[config.mk]
export PLATFORM = ihp-sg13g2
export DESIGN_NAME = alu_sequencer_flat
export DESIGN_NICKNAME = d
export VERILOG_FILES = /design/src/rtl/alu_sequencer_if.sv /design/src/rtl/alu_sequencer.sv /design/src/flat_wrapper.sv
export SDC_FILE = /design/constraint.sdc
export NUM_CORES = 1
export LEC_CHECK = 0
export BUFFER_PORTS_ARGS = -buffer_cell sg13g2_buf_2
export CORE_MARGIN = 22
export CORE_UTILIZATION = 37
export DETAILED_ROUTE_END_ITERATION = 12
export GPL_ROUTABILITY_DRIVEN = 0
export PLACE_DENSITY = 0.63
export SLEW_MARGIN = 20
export SYNTH_ARGS = -nofsm -noshare
export SYNTH_HDL_FRONTEND = slang
export SYNTH_SLANG_ARGS = --single-unit
[constraint.sdc]
create_clock -name clk -period 2.8 [get_ports clk]
set_input_delay 0.14 -clock clk [delete_from_list [all_inputs] [get_ports clk]]
set_output_delay 0.14 -clock clk [all_outputs]
set_load 0.1 [all_outputs]
[src/rtl/alu_sequencer_if.sv]
// ---------------------------------------------------------------------------
// alu_sequencer_if
// Command and result streams between a host and the ALU sequencer.
//   cmd_valid/cmd_ready : command handshake, host -> sequencer
//   cmd_op/cmd_a/cmd_b  : opcode and operands carried with a command
//   res_valid/res_ready : result handshake, sequencer -> host
//   res_data/res_err    : captured ALU result and unsupported-opcode flag
// master = host side, slave = sequencer side.
// ---------------------------------------------------------------------------
interface alu_sequencer_if;
    logic       cmd_valid;
    logic       cmd_ready;
    logic [3:0] cmd_op;
    logic [7:0] cmd_a;
    logic [7:0] cmd_b;
    logic       res_valid;
    logic       res_ready;
    logic [7:0] res_data;
    logic       res_err;

    modport master (
        output cmd_valid, cmd_op, cmd_a, cmd_b, res_ready,
        input  cmd_ready, res_valid, res_data, res_err
    );

    modport slave (
        input  cmd_valid, cmd_op, cmd_a, cmd_b, res_ready,
        output cmd_ready, res_valid, res_data, res_err
    );
endinterface

[src/rtl/alu_sequencer.sv]
// ---------------------------------------------------------------------------
// alu_sequencer
// Buffers ALU commands in a small FIFO, issues them to the ALU one at a
// time, waits ALU_LAT edges after the ALU samples its inputs, captures the
// ALU result and presents it on the result stream until it is taken.
// Ports:
//   clk, rst_n      : clock, asynchronous active-low reset
//   bus (slave)     : command stream in, result stream out
//   alu_opcode/num_1/num_2 : registered drive of the ALU inputs
//   alu_ans         : registered ALU result
//   busy            : FSM not idle or commands queued
//   op_count        : number of completed result handshakes (wraps)
// ---------------------------------------------------------------------------
module alu_sequencer #(
    parameter int FIFO_DEPTH = 4,
    parameter int ALU_LAT    = 1
) (
    input  logic                 clk,
    input  logic                 rst_n,
    alu_sequencer_if.slave       bus,
    output logic [3:0]           alu_opcode,
    output logic [7:0]           alu_num_1,
    output logic [7:0]           alu_num_2,
    input  logic [7:0]           alu_ans,
    output logic                 busy,
    output logic [7:0]           op_count
);

    localparam int PW   = (FIFO_DEPTH > 1) ? $clog2(FIFO_DEPTH) : 1;
    localparam int CW   = $clog2(FIFO_DEPTH + 1);
    localparam int CNTW = $clog2(ALU_LAT + 1);

    typedef enum logic [1:0] {S_IDLE, S_WAIT, S_HOLD} state_t;

    // ---------------- command FIFO ----------------
    logic [19:0]   mem_q [FIFO_DEPTH];
    logic [PW-1:0] wr_ptr_q, rd_ptr_q;
    logic [CW-1:0] count_q, count_d;
    logic          full_q;
    logic          empty;
    logic          push, pop;
    logic [19:0]   head;

    assign empty         = (count_q == '0);
    assign bus.cmd_ready = !full_q;
    assign push          = bus.cmd_valid && !full_q;
    assign head          = mem_q[rd_ptr_q];
    assign count_d       = count_q + CW'(push) - CW'(pop);

    // Storage is not reset: the pointers and count define what is valid.
    always_ff @(posedge clk) begin
        if (push) begin
            mem_q[wr_ptr_q] <= {bus.cmd_op, bus.cmd_a, bus.cmd_b};
        end
    end

    always_ff @(posedge clk or negedge rst_n) begin
        if (!rst_n) begin
            wr_ptr_q <= '0;
            rd_ptr_q <= '0;
            count_q  <= '0;
            full_q   <= 1'b0;
        end else begin
            if (push) wr_ptr_q <= wr_ptr_q + 1'b1;
            if (pop)  rd_ptr_q <= rd_ptr_q + 1'b1;
            count_q <= count_d;
            full_q  <= (count_d == CW'(FIFO_DEPTH));
        end
    end

    // ---------------- sequencing FSM ----------------
    state_t          state_q, state_d;
    logic [3:0]      opcode_q, opcode_d;
    logic [7:0]      num1_q, num1_d;
    logic [7:0]      num2_q, num2_d;
    logic [CNTW-1:0] cnt_q, cnt_d;
    logic            err_pend_q, err_pend_d;
    logic            res_valid_q, res_valid_d;
    logic [7:0]      res_data_q, res_data_d;
    logic            res_err_q, res_err_d;
    logic [7:0]      op_count_q, op_count_d;
    logic            head_ok;

    assign head_ok = (head[19:16] == 4'h1) || (head[19:16] == 4'h2) ||
                     (head[19:16] == 4'h4) || (head[19:16] == 4'h8);

    always_comb begin
        state_d     = state_q;
        opcode_d    = opcode_q;
        num1_d      = num1_q;
        num2_d      = num2_q;
        cnt_d       = cnt_q;
        err_pend_d  = err_pend_q;
        res_valid_d = res_valid_q;
        res_data_d  = res_data_q;
        res_err_d   = res_err_q;
        op_count_d  = op_count_q;
        pop         = 1'b0;

        unique case (state_q)
            S_IDLE: begin
                if (!empty) begin
                    pop        = 1'b1;
                    opcode_d   = head[19:16];
                    num1_d     = head[15:8];
                    num2_d     = head[7:0];
                    err_pend_d = !head_ok;
                    cnt_d      = CNTW'(ALU_LAT);
                    state_d    = S_WAIT;
                end
            end
            S_WAIT: begin
                // The ALU samples on the edge after issue; counting down
                // from ALU_LAT puts the capture ALU_LAT edges after that.
                if (cnt_q == '0) begin
                    res_data_d  = alu_ans;
                    res_err_d   = err_pend_q;
                    res_valid_d = 1'b1;
                    opcode_d    = 4'h0;
                    state_d     = S_HOLD;
                end else begin
                    cnt_d = cnt_q - 1'b1;
                end
            end
            S_HOLD: begin
                if (bus.res_ready) begin
                    res_valid_d = 1'b0;
                    op_count_d  = op_count_q + 8'h01;
                    if (!empty) begin
                        // Next issue shares the handshake edge.
                        pop        = 1'b1;
                        opcode_d   = head[19:16];
                        num1_d     = head[15:8];
                        num2_d     = head[7:0];
                        err_pend_d = !head_ok;
                        cnt_d      = CNTW'(ALU_LAT);
                        state_d    = S_WAIT;
                    end else begin
                        state_d = S_IDLE;
                    end
                end
            end
            default: state_d = S_IDLE;
        endcase
    end

    always_ff @(posedge clk or negedge rst_n) begin
        if (!rst_n) begin
            state_q     <= S_IDLE;
            opcode_q    <= 4'h0;
            num1_q      <= 8'h00;
            num2_q      <= 8'h00;
            cnt_q       <= '0;
            err_pend_q  <= 1'b0;
            res_valid_q <= 1'b0;
            res_data_q  <= 8'h00;
            res_err_q   <= 1'b0;
            op_count_q  <= 8'h00;
        end else begin
            state_q     <= state_d;
            opcode_q    <= opcode_d;
            num1_q      <= num1_d;
            num2_q      <= num2_d;
            cnt_q       <= cnt_d;
            err_pend_q  <= err_pend_d;
            res_valid_q <= res_valid_d;
            res_data_q  <= res_data_d;
            res_err_q   <= res_err_d;
            op_count_q  <= op_count_d;
        end
    end

    assign alu_opcode    = opcode_q;
    assign alu_num_1     = num1_q;
    assign alu_num_2     = num2_q;
    assign bus.res_valid = res_valid_q;
    assign bus.res_data  = res_data_q;
    assign bus.res_err   = res_err_q;
    assign op_count      = op_count_q;
    assign busy          = (state_q != S_IDLE) || !empty;

endmodule

[src/flat_wrapper.sv]
// flat-port wrapper written by rule: the top's interface ports become plain ports
module alu_sequencer_flat 
#(
    parameter int FIFO_DEPTH = 4,
    parameter int ALU_LAT    = 1
)
  (clk, rst_n, alu_opcode, alu_num_1, alu_num_2, alu_ans, busy, op_count, bus_cmd_valid, bus_cmd_op, bus_cmd_a, bus_cmd_b, bus_res_ready, bus_cmd_ready, bus_res_valid, bus_res_data, bus_res_err);
  alu_sequencer_if bus_i ();
  input  logic clk;
  input  logic rst_n;
  output logic [3:0] alu_opcode;
  output logic [7:0] alu_num_1;
  output logic [7:0] alu_num_2;
  input  logic [7:0] alu_ans;
  output logic busy;
  output logic [7:0] op_count;
  input wire logic [$bits(bus_i.cmd_valid)-1:0] bus_cmd_valid;
  input wire logic [$bits(bus_i.cmd_op)-1:0] bus_cmd_op;
  input wire logic [$bits(bus_i.cmd_a)-1:0] bus_cmd_a;
  input wire logic [$bits(bus_i.cmd_b)-1:0] bus_cmd_b;
  input wire logic [$bits(bus_i.res_ready)-1:0] bus_res_ready;
  output wire logic [$bits(bus_i.cmd_ready)-1:0] bus_cmd_ready;
  output wire logic [$bits(bus_i.res_valid)-1:0] bus_res_valid;
  output wire logic [$bits(bus_i.res_data)-1:0] bus_res_data;
  output wire logic [$bits(bus_i.res_err)-1:0] bus_res_err;
  assign bus_i.cmd_valid = bus_cmd_valid;
  assign bus_i.cmd_op = bus_cmd_op;
  assign bus_i.cmd_a = bus_cmd_a;
  assign bus_i.cmd_b = bus_cmd_b;
  assign bus_i.res_ready = bus_res_ready;
  assign bus_cmd_ready = bus_i.cmd_ready;
  assign bus_res_valid = bus_i.res_valid;
  assign bus_res_data = bus_i.res_data;
  assign bus_res_err = bus_i.res_err;
  alu_sequencer #(.FIFO_DEPTH(FIFO_DEPTH), .ALU_LAT(ALU_LAT)) u_core (.clk(clk), .rst_n(rst_n), .bus(bus_i), .alu_opcode(alu_opcode), .alu_num_1(alu_num_1), .alu_num_2(alu_num_2), .alu_ans(alu_ans), .busy(busy), .op_count(op_count));
endmodule
==> metrics.md, run 1 <==
| Metric | Value |
|---|---|
| Outcome | finished with violations |
| Failing checks | max-fanout violations |
| R2r setup slk | 1.24 ns |
| Count leader, synth | dfrbpq_1 |
| Clock insertion delay at the later pin of the skew report | 0.37 ns |
| CTS hold repair buffers | 30 |
| Die width | 212 um |
| CTS tree | done |
| Critical path depth | 4 |
| Syn Inst Count | 373 |
| Crit path DAT | 1.80 ns |
| FMAX | 0.643 GHz |
| HP Class | primary input to register |
| CP Max Fanout | 8 |
| R2R depth | 4 |
| Area leader, netlist | dfrbpq_1 |
| Maximum vdd ir drop | 12.6 mV |
| Initial antenna violation count | 0 |
| Area Growth Syn to Fin | 29.1% |
| Crit share post-route | 55.6% |
| Worst path max stage delay | 0.43 ns |
| CP Launch Type | register |
| Worst path slowest cell | nor3_2 |
| Die height | 212 um |
| DR iter-0 viols | 125 |
| Share of cells above drive strength 1 | 21.4% |
| # Post-CTS Setup Buffers | 0 |
| Ant diodes | 0 |
| Core area | 27900 um2 |
| Detail Placement HPWL | 12700 um |
| Total track usage | 5.50% |
| IO buf count | 71 |
| Via/cell ratio | 5.66 |
| Worst Path Buf+Inv | 1 |
| P per Cell Area | 692 nW/um2 |
| Setup TNS | 0 ns |
| Seq/Total Area, Yosys | 61.2% |
| Area share of the largest cell type after synthesis | 61.2% |
| Max-fanout violation count | 1 |
| Area contributors post-synth | dfrbpq_1 (61%), mux2_1 (18%), mux4_1 (7.3%), xnor2_1 (1.8%), buf_4 (1.3%) |
| Routed WL | 17800 um |
| Top_reg_cell synth | dfrbpq_1 |
| Clock Skew | 0.00535 ns |
| CTS Buffer Depth | 3 |
| Relative slew margins | 81.4% |
| Vias in the first global route | 3906 |
| First-pass GRT wire length | 27600 um |
| Crit-path cells | nand2b_1 -> nor3_2 -> buf_1 -> mux2_1 |
| Initial Util | 37.3% |
| Die area | 44800 um2 |
| Core Rows | 44 |
| Worst setup endpoint | u_core.mem_q[0][12] |
| Clk root buf | buf_8 |
| FF-to-FF Start | u_core.full_q |
| # IOs | 72 |
| Syn Std Cell Area | 10400 um2 |
| Grt total ovfl | 0 |
| Final routed DRC violation total | 0 |
| Max cap viols | 0 |
| CTS Buf Count | 49 |
| Worst Setup End Kind | register |
| Max Slew Vio Count | 0 |
| Clock tree sinks | 130 |
| Largest net degree at the start of global routing | 17 |
| Avg Inst Size Synth | 27.9 um2 |
| Static leakage | 1010 nW |
| Max H-tree Level | 5 |
| CP delay by family, top | simple AND/OR/NAND/NOR gates |
| Nets@finish | 639 |
| Routed len/inst | 29.4 um |
| Total power | 9.29 mW |
| Hold Vio Cnt, Final | 0 |
| Required time of the critical path | 3.04 ns |
| CTS clk-pin slew, worst paths | 0.02 ns |
| Final core occ | 48.2% |
| Commonest cells in the netlist | dfrbpq_1 (130), mux2_1 (105), mux4_1 (20) |
| R2r endpoint | u_core.mem_q[0][12] |
| Final period demand of the worst path | 1.56 ns |
| Tap Count | 0 |
| Post-CTS resize count | 0 |
| Antenna Violating Nets Remaining | 0 |
| FILL cells | 1556 |
| RSZ-0062 raised after global routing | no |
| Worst Max-Slew Pin Slew | 0.467 ns |
| Seq cells post-synth | 130 |
| Setup violators final | 0 |
| Sequential cell area | 6370 um2 |
| Area of the multi-input gates | 3600 um2 |
| Yosys warning count | 1 |
| Drt first pass iters | 4 |
| Critical path type | register to register |
| Vias | 3435 |
| Synth unique cells | 37 |
| CP startpoint | u_core.full_q |
[routing by layer]
metal	vias to the layer above	GRT usage (%)	part of all wire (%)	wire length, um
Metal5	-	0	0	0
Metal3	26	9.25	46	8250
Metal1	1861	-	-	-
Metal4	0	0	0.79	140
Metal2	1548	13.2	53	9440
[cells by family after synthesis]
| kind of cell | after synthesis | synth area share (%) |
|---|---|---|
| AO/OA/AOI/OAI | 14 | 1.38 |
| other | 1 | 0.0698 |
| XOR/XNOR | 14 | 1.95 |
| buffers and inverters | 31 | 4.12 |
| flip-flops | 130 | 61.2 |
| AND/OR/NAND/NOR | 58 | 5.60 |
| multiplexers | 125 | 25.6 |
[tightest hold or removal path, delay by kind of cell]
family	cells	cell delay (ns)
simple gates	1	0.17
buf+inv	1	0.06
xor+xnor	1	0.09
[sequential cells by signal, indices dropped and copies added (netlist names)]
name                  cells
u_core.op_count           8
u_core.bus.res_valid      1
u_core.count_q            3
u_core.mem_q             80
u_core.alu_num_2          8
u_core.rd_ptr_q           2
u_core.alu_opcode         4
u_core.cnt_q              1
u_core.err_pend_q         1
u_core.full_q             1
u_core.bus.res_data       8
u_core.alu_num_1          8
u_core.state_q            2
u_core.wr_ptr_q           2
u_core.bus.res_err        1
[final cells by class]
class                      instances  share of cell area (%)
inverter                           8                   0.324
multi-input combinational        211                    26.8
tie                               80                    4.32
sequential                       130                    47.4
clock inverter                     2                  0.0811
timing repair buffer             127                    9.85
clock buffer                      49                    11.2
[where the power goes]
part | internal, mW | total (mW) | switching, mW
registers | 3.78 | 4.12 | 0.339
clock network | 1.69 | 2.37 | 0.675
logic | 1.25 | 2.80 | 1.56
[cell usage in the layout (no fill, tap or decap), drive strengths merged]
cell	netlist	layout
or2	1	1
mux2	105	105
and2	2	2
buf	23	146
nor2b	5	5
or3	4	4
and4	2	2
nand4	2	2
nor2	8	8
inv	8	10
xor2	1	1
xnor2	13	13
nor4	4	4
and3	1	1
tiehi	1	80
mux4	20	20
a21oi	4	4
nand3	7	7
a221oi	1	1
dfrbpq	130	130
o21ai	7	7
a21o	1	1
nand2	13	13
nand2b	3	3
a22oi	1	1
nor3	6	6
dlygate4sd3	0	30
[stage by stage]
| step | setup WS [ns] | instances | hold WS, ns | cell area, um2 |
|---|---|---|---|---|
| after global routing | 1.07 | 607 | 0.127 | 13400 |
| after CTS | 1.21 | 607 | 0.116 | 13400 |
| final | 1.24 | 607 | 0.138 | 13400 |
| after global placement | 1.29 | 526 | 0.276 | 11400 |
| after detailed placement | 1.23 | 526 | 0.276 | 11400 |
| after floorplan | 1.51 | 452 | 0.237 | 11000 |
[how the worst min path moves through the flow]
stage	from	endpoint	slack, ns	cells after the start
2_1_floorplan	rst_n	u_core.alu_num_1[0]	0.24	0
6_report	bus_cmd_valid	u_core.wr_ptr_q[0]	0.14	3
3_5_place_dp	u_core.op_count[7]	u_core.op_count[7]	0.28	1
5_1_grt	bus_cmd_valid	u_core.wr_ptr_q[0]	0.13	3
3_3_place_gp	u_core.op_count[7]	u_core.op_count[7]	0.28	1
4_1_cts	bus_cmd_valid	u_core.wr_ptr_q[0]	0.12	3
(Power assumes the default switching activity.)
==> run 2: changes to the inputs <==
ABC_AREA = 1   (was default)
PLACE_DENSITY = 0.65   (was 0.63)
clock period = 1.4 ns   (was 2.8 ns; I/O delays follow)
==> metrics.md, run 2 <==
| Metric | Value |
|---|---|
| Outcome | finished with violations |
| Failing checks | max-fanout violations |
| Tightest hold margin | 0.00882 ns |
| Synth unique cells | 31 |
| Required time of the critical path | 1.65 ns |
| Most common cell after layout, fill and taps aside | o21ai_1 |
| Max cap viols | 0 |
| Vias | 4501 |
| Critical hold path startpoint | bus_cmd_valid |
| Maximum vdd ir drop | 23.7 mV |
| Clk root buf | buf_8 |
| Tap Count | 0 |
| FILL cells | 1615 |
| Clock Skew | 0.00517 ns |
| CP startpoint | u_core.rd_ptr_q[0] |
| CTS tree | done |
| Hold Vio Cnt, Final | 0 |
| IO buf count | 71 |
| Area Growth Syn to Fin | 32.2% |
| Initial Util | 37.5% |
| Detail Placement HPWL | 13800 um |
| Avg Inst Size Synth | 17.7 um2 |
| HP Class | primary input to register |
| CP Launch Type | register |
| Commonest cells after routing, fill and taps aside | o21ai_1 (133), dfrbpq_1 (130), nand2_1 (114) |
| # IOs | 72 |
| Seq/Total Area, Yosys | 60.6% |
| Crit share post-route | 88.3% |
| R2r endpoint | u_core.alu_num_1[4] |
| CP Max Fanout | 8 |
| Clock tree sinks | 130 |
| Total power | 18.3 mW |
| Seq cells post-synth | 130 |
| Crit path DAT | 1.49 ns |
| RSZ-0062 raised after global routing | no |
| CTS Buf Count | 49 |
| Clock insertion delay at the later pin of the skew report | 0.37 ns |
| Worst Max-Slew Pin Slew | 0.275 ns |
| First-pass GRT wire length | 29800 um |
| CTS clk-pin slew, worst paths | 0.02 ns |
| Routed len/inst | 22.1 um |
| Core area | 28000 um2 |
| Die area | 45200 um2 |
| Area share of the largest cell type after synthesis | 60.6% |
| Static leakage | 976 nW |
| Grt total ovfl | 0 |
| Relative slew margins | 89.0% |
| # Post-CTS Setup Buffers | 0 |
| P per Cell Area | 1320 nW/um2 |
| Worst Setup End Kind | register |
| Critical path type | register to register |
| R2R depth | 7 |
| Top_reg_cell synth | dfrbpq_1 |
| Max reg flops | 80 |
| Total track usage | 5.83% |
| DR iter-0 viols | 179 |
| Drt first pass iters | 4 |
| Area leader, netlist | dfrbpq_1 |
| Max-fanout violation count | 1 |
| Antenna Violating Nets Remaining | 0 |
| Max H-tree Level | 5 |
| Count leader, synth | o21ai_1 |
| Setup violators final | 0 |
| Largest net degree at the start of global routing | 17 |
| Commonest cells in the netlist | o21ai_1 (133), dfrbpq_1 (130), nand2_1 (114) |
| Worst Hold Path Cells | 3 |
| Routed WL | 18800 um |
| Syn Inst Count | 594 |
| Via/cell ratio | 5.30 |
| Setup TNS | 0 ns |
| Vias in the first global route | 4633 |
| Die height | 213 um |
| Yosys warning count | 1 |
| R2r setup slk | 0.16 ns |
| Nets@finish | 882 |
| CTS Buffer Depth | 3 |
| Syn Std Cell Area | 10500 um2 |
| Area contributors post-synth | dfrbpq_1 (61%), o21ai_1 (11%), nand2_1 (7.9%), mux2_1 (4.3%), inv_1 (2.7%) |
| Max Slew Vio Count | 0 |
| Die width | 213 um |
| Biggest register | u_core.mem_q |
| Worst setup endpoint | u_core.alu_num_1[4] |
| FMAX | 0.809 GHz |
| Share of cells above drive strength 1 | 18.0% |
| FF-to-FF Start | u_core.rd_ptr_q[0] |
| Ant diodes | 0 |
| Initial antenna violation count | 0 |
| Core Rows | 44 |
| Final routed DRC violation total | 0 |
| Final period demand of the worst path | 1.24 ns |
==> run 2: kinds of logic after synthesis <==
group           Yosys count  synth area share, %
simple gates            177                 13.3
compound gates          157                 13.6
flops                   130                 60.6
buf+inv                  91                 6.28
mux                      25                 4.31
xor+xnor                 13                 1.79
other cells               1               0.0690
==> run 2: area by class of cell <==
| class | count | area (um2) | share of cell area (%) |
|---|---|---|---|
| repair buffers | 160 | 1640 | 11.8 |
| clock buffers | 49 | 1500 | 10.8 |
| flip-flops and latches | 130 | 6370 | 45.8 |
| multi-input cells | 372 | 3480 | 25.0 |
| clock inverters | 2 | 10.9 | 0.0783 |
| tie cells | 80 | 581 | 4.18 |
| inverters | 57 | 321 | 2.31 |
==> run 2: how the worst min path moves through the flow <==
stage                     slack [ns]                endpoint
after floorplan                 0.17     u_core.alu_num_1[0]
after global placement          0.25  u_core.bus.res_data[6]
after detailed placement        0.25  u_core.bus.res_data[6]
after CTS                       0.01      u_core.wr_ptr_q[0]
after global routing           0.008      u_core.wr_ptr_q[0]
final                          0.009      u_core.wr_ptr_q[0]
==> run 2: per-layer routing <==
metal   wire length (um)  vias to the layer above  track usage, %
Metal3              8350                       67            9.39
Metal5                 0                        -               0
Metal2             10100                     1945            14.5
Metal1                 -                     2489               -
Metal4               269                        0               0
==> run 2: what timing repair did <==
action                    CTS  global route
hold endpoints to repair   93             0
hold buffers               30             0
gates resized for setup     0             0
==> run 2: worst max-delay path, cell delays in order, from the launching register on <==
cell and delay (ns):
dfrbpq_1 0.19, inv_1 0.16, buf_1 0.20, buf_1 0.20, a21oi_1 0.12, o21ai_1 0.06
o21ai_1 0.07, mux2_1 0.12
==> run 2: per-stage QoR <==
| step | area (um2) | std cells | utilization (%) | setup WS [ns] |
|---|---|---|---|---|
| 6_report | 13900 | 850 | 49.6 | 0.163 |
| 4_1_cts | 13900 | 850 | 49.6 | 0.133 |
| 2_1_floorplan | 11100 | 673 | - | 0.135 |
| 3_3_place_gp | 11900 | 769 | 42.5 | 0.171 |
| 5_1_grt | 13900 | 850 | 49.6 | 0.0272 |
| 3_5_place_dp | 11900 | 769 | 42.5 | 0.153 |
==> run 2: power by group <==
part	internal (mW)	switching (mW)	total (mW)
Combinational	1.80	3.74	5.54
Clock	3.38	1.35	4.74
Sequential	7.42	0.587	8.00
==> run 3: changes to the inputs <==
CORE_ASPECT_RATIO = 0.8   (was default)
==> metrics.md, run 3 (synthesis results as in run 2) <==
| Metric | Value |
|---|---|
| Required time of the critical path | 1.63 ns |
| First-pass GRT wire length | 30600 um |
| Setup violators final | 0 |
| Post-CTS resize count | 0 |
| Final period demand of the worst path | 1.21 ns |
| Final routed DRC violation total | 0 |
| Worst Setup End Kind | register |
| CP startpoint | u_core.full_q |
| Part of the power in registers | 44.1% |
| Switching Share | 31.0% |
| Dpl cells | 771 |
| CTS Buffer Depth | 3 |
| Total track usage | 5.76% |
| Maximum vdd ir drop | 44.2 mV |
| Die width | 232 um |
| FF-to-FF Start | u_core.full_q |
| Max H-tree Level | 5 |
| Clock Skew | 0.00652 ns |
| Commonest cells after routing, fill and taps aside | o21ai_1 (133), dfrbpq_1 (130), nand2_1 (114) |
| Clock insertion delay at the later pin of the skew report | 0.37 ns |
| Worst Max-Slew Pin Slew | 0.247 ns |
| Vias | 4403 |
| Routed WL | 19100 um |
| Antenna Violating Nets Remaining | 0 |
| Tap Count | 0 |
| Max cap viols | 0 |
| Max-fanout violation count | 1 |
| DR iter-0 viols | 146 |
| Initial antenna violation count | 0 |
| CP Launch Type | register |
| Vias in the first global route | 4846 |
| Combinational power share | 29.9% |
| CP Max Fanout | 8 |
| HP Class | primary input to register |
| FMAX | 0.828 GHz |
| Max reg flops | 80 |
| Die area | 45300 um2 |
| Clk root buf | buf_8 |
| CTS clk-pin slew, worst paths | 0.02 ns |
| Crit path DAT | 1.43 ns |
| Share of cells above drive strength 1 | 17.1% |
| Critical path type | register to register |
| Clock power share | 26.0% |
| Relative slew margins | 90.2% |
| Nets@finish | 885 |
| Die height | 195 um |
| Grt total ovfl | 0 |
| Final std cells w/o fill | 853 |
| Setup TNS | 0 ns |
| Area Growth Syn to Fin | 31.9% |
| Ant diodes | 0 |
| Switch Pwr | 5.64 mW |
| CTS Buf Count | 49 |
| Core Rows | 39 |
| Critical hold path startpoint | alu_ans[2] |
| Core area | 27700 um2 |
| # IOs | 72 |
| Initial Util | 37.9% |
| RSZ-0062 raised after global routing | no |
| Routed len/inst | 22.4 um |
| Hold Vio Cnt, Final | 0 |
| # Post-CTS Setup Buffers | 0 |
| Clock tree sinks | 130 |
| Crit share post-route | 86.2% |
| Largest net degree at the start of global routing | 17 |
| Drt first pass iters | 4 |
| IO buf count | 71 |
| Detail Placement HPWL | 14000 um |
| P per Cell Area | 1310 nW/um2 |
| Via/cell ratio | 5.16 |
| Placed cell area | 11800 um2 |
| Int Pwr | 12.5 mW |
| Final core occ | 50.0% |
| Outcome | finished with violations |
| CTS tree | done |
| Finished Cell Area | 13900 um2 |
| Max Slew Vio Count | 0 |
| Biggest register | u_core.mem_q |
| Most common cell after layout, fill and taps aside | o21ai_1 |
| Failing checks | max-fanout violations |
| Static leakage | 963 nW |
## run 3: per-stage QoR
stage	hold WS, ns	worst slack (ns)	power (mW)
global placement	0.264	0.189	13.4
global route	0.245	0.0644	19.1
detailed placement	0.263	0.187	13.5
floorplan	0.167	0.135	12.2
finish	0.261	0.193	18.2
CTS	0.236	0.181	18.3
## run 3: what timing repair did
item | 4_1_cts | 5_1_grt
hold endpoints to repair | 96 | 0
hold buffers | 31 | 0
endpoints found under the setup margin | 0 | 0
## run 3: final timing paths
| check | end | slack (ns) | cells after the start |
|---|---|---|---|
| worst min-delay path | u_core.bus.res_data[2] | 0.26 | 3 |
| worst min register to register | u_core.op_count[7] | 0.28 | 1 |
| min in group asynchronous | u_core.alu_num_2[2] | 0.34 | 2 |
| worst max register to register | u_core.mem_q[3][15] | 0.19 | 7 |
| worst max-delay path | u_core.mem_q[3][15] | 0.19 | 7 |
| max in group asynchronous | u_core.alu_num_1[4] | 0.60 | 4 |
## run 3: cell type report
class | instances | area, um2
Tie cell | 80 | 581
Fill cell | 1589 | 13900
Multi-Input combinational cell | 372 | 3480
Clock buffer | 49 | 1500
Sequential cell | 130 | 6370
Inverter | 57 | 321
Timing Repair Buffer | 163 | 1600
Clock inverter | 2 | 10.9
## run 3: metal layers
metal / global-route usage (%) / routed length [um] / vias up
Metal3: 9.51 / 8400 / 32
Metal4: 0.115 / 227 / 0
Metal2: 13.9 / 10500 / 1884
Metal5: 0 / 0 / -
Metal1: - / - / 2487
## run 3: critical path, cell delays in order (launching register included)
cell	delay [ns]
dfrbpq_1	0.17
inv_1	0.04
nand2_1	0.14
inv_2	0.09
nand3_1	0.14
buf_1	0.19
buf_1	0.18
o21ai_1	0.12
## run 3: power groups by stage
stage	logic, mW	clock network [mW]	registers (mW)
floorplan	2.79	0	9.45
global placement	5.33	0	8.06
detailed placement	5.42	0	8.07
CTS	5.50	4.79	8.04
global route	5.98	4.97	8.16
finish	5.44	4.74	8.02
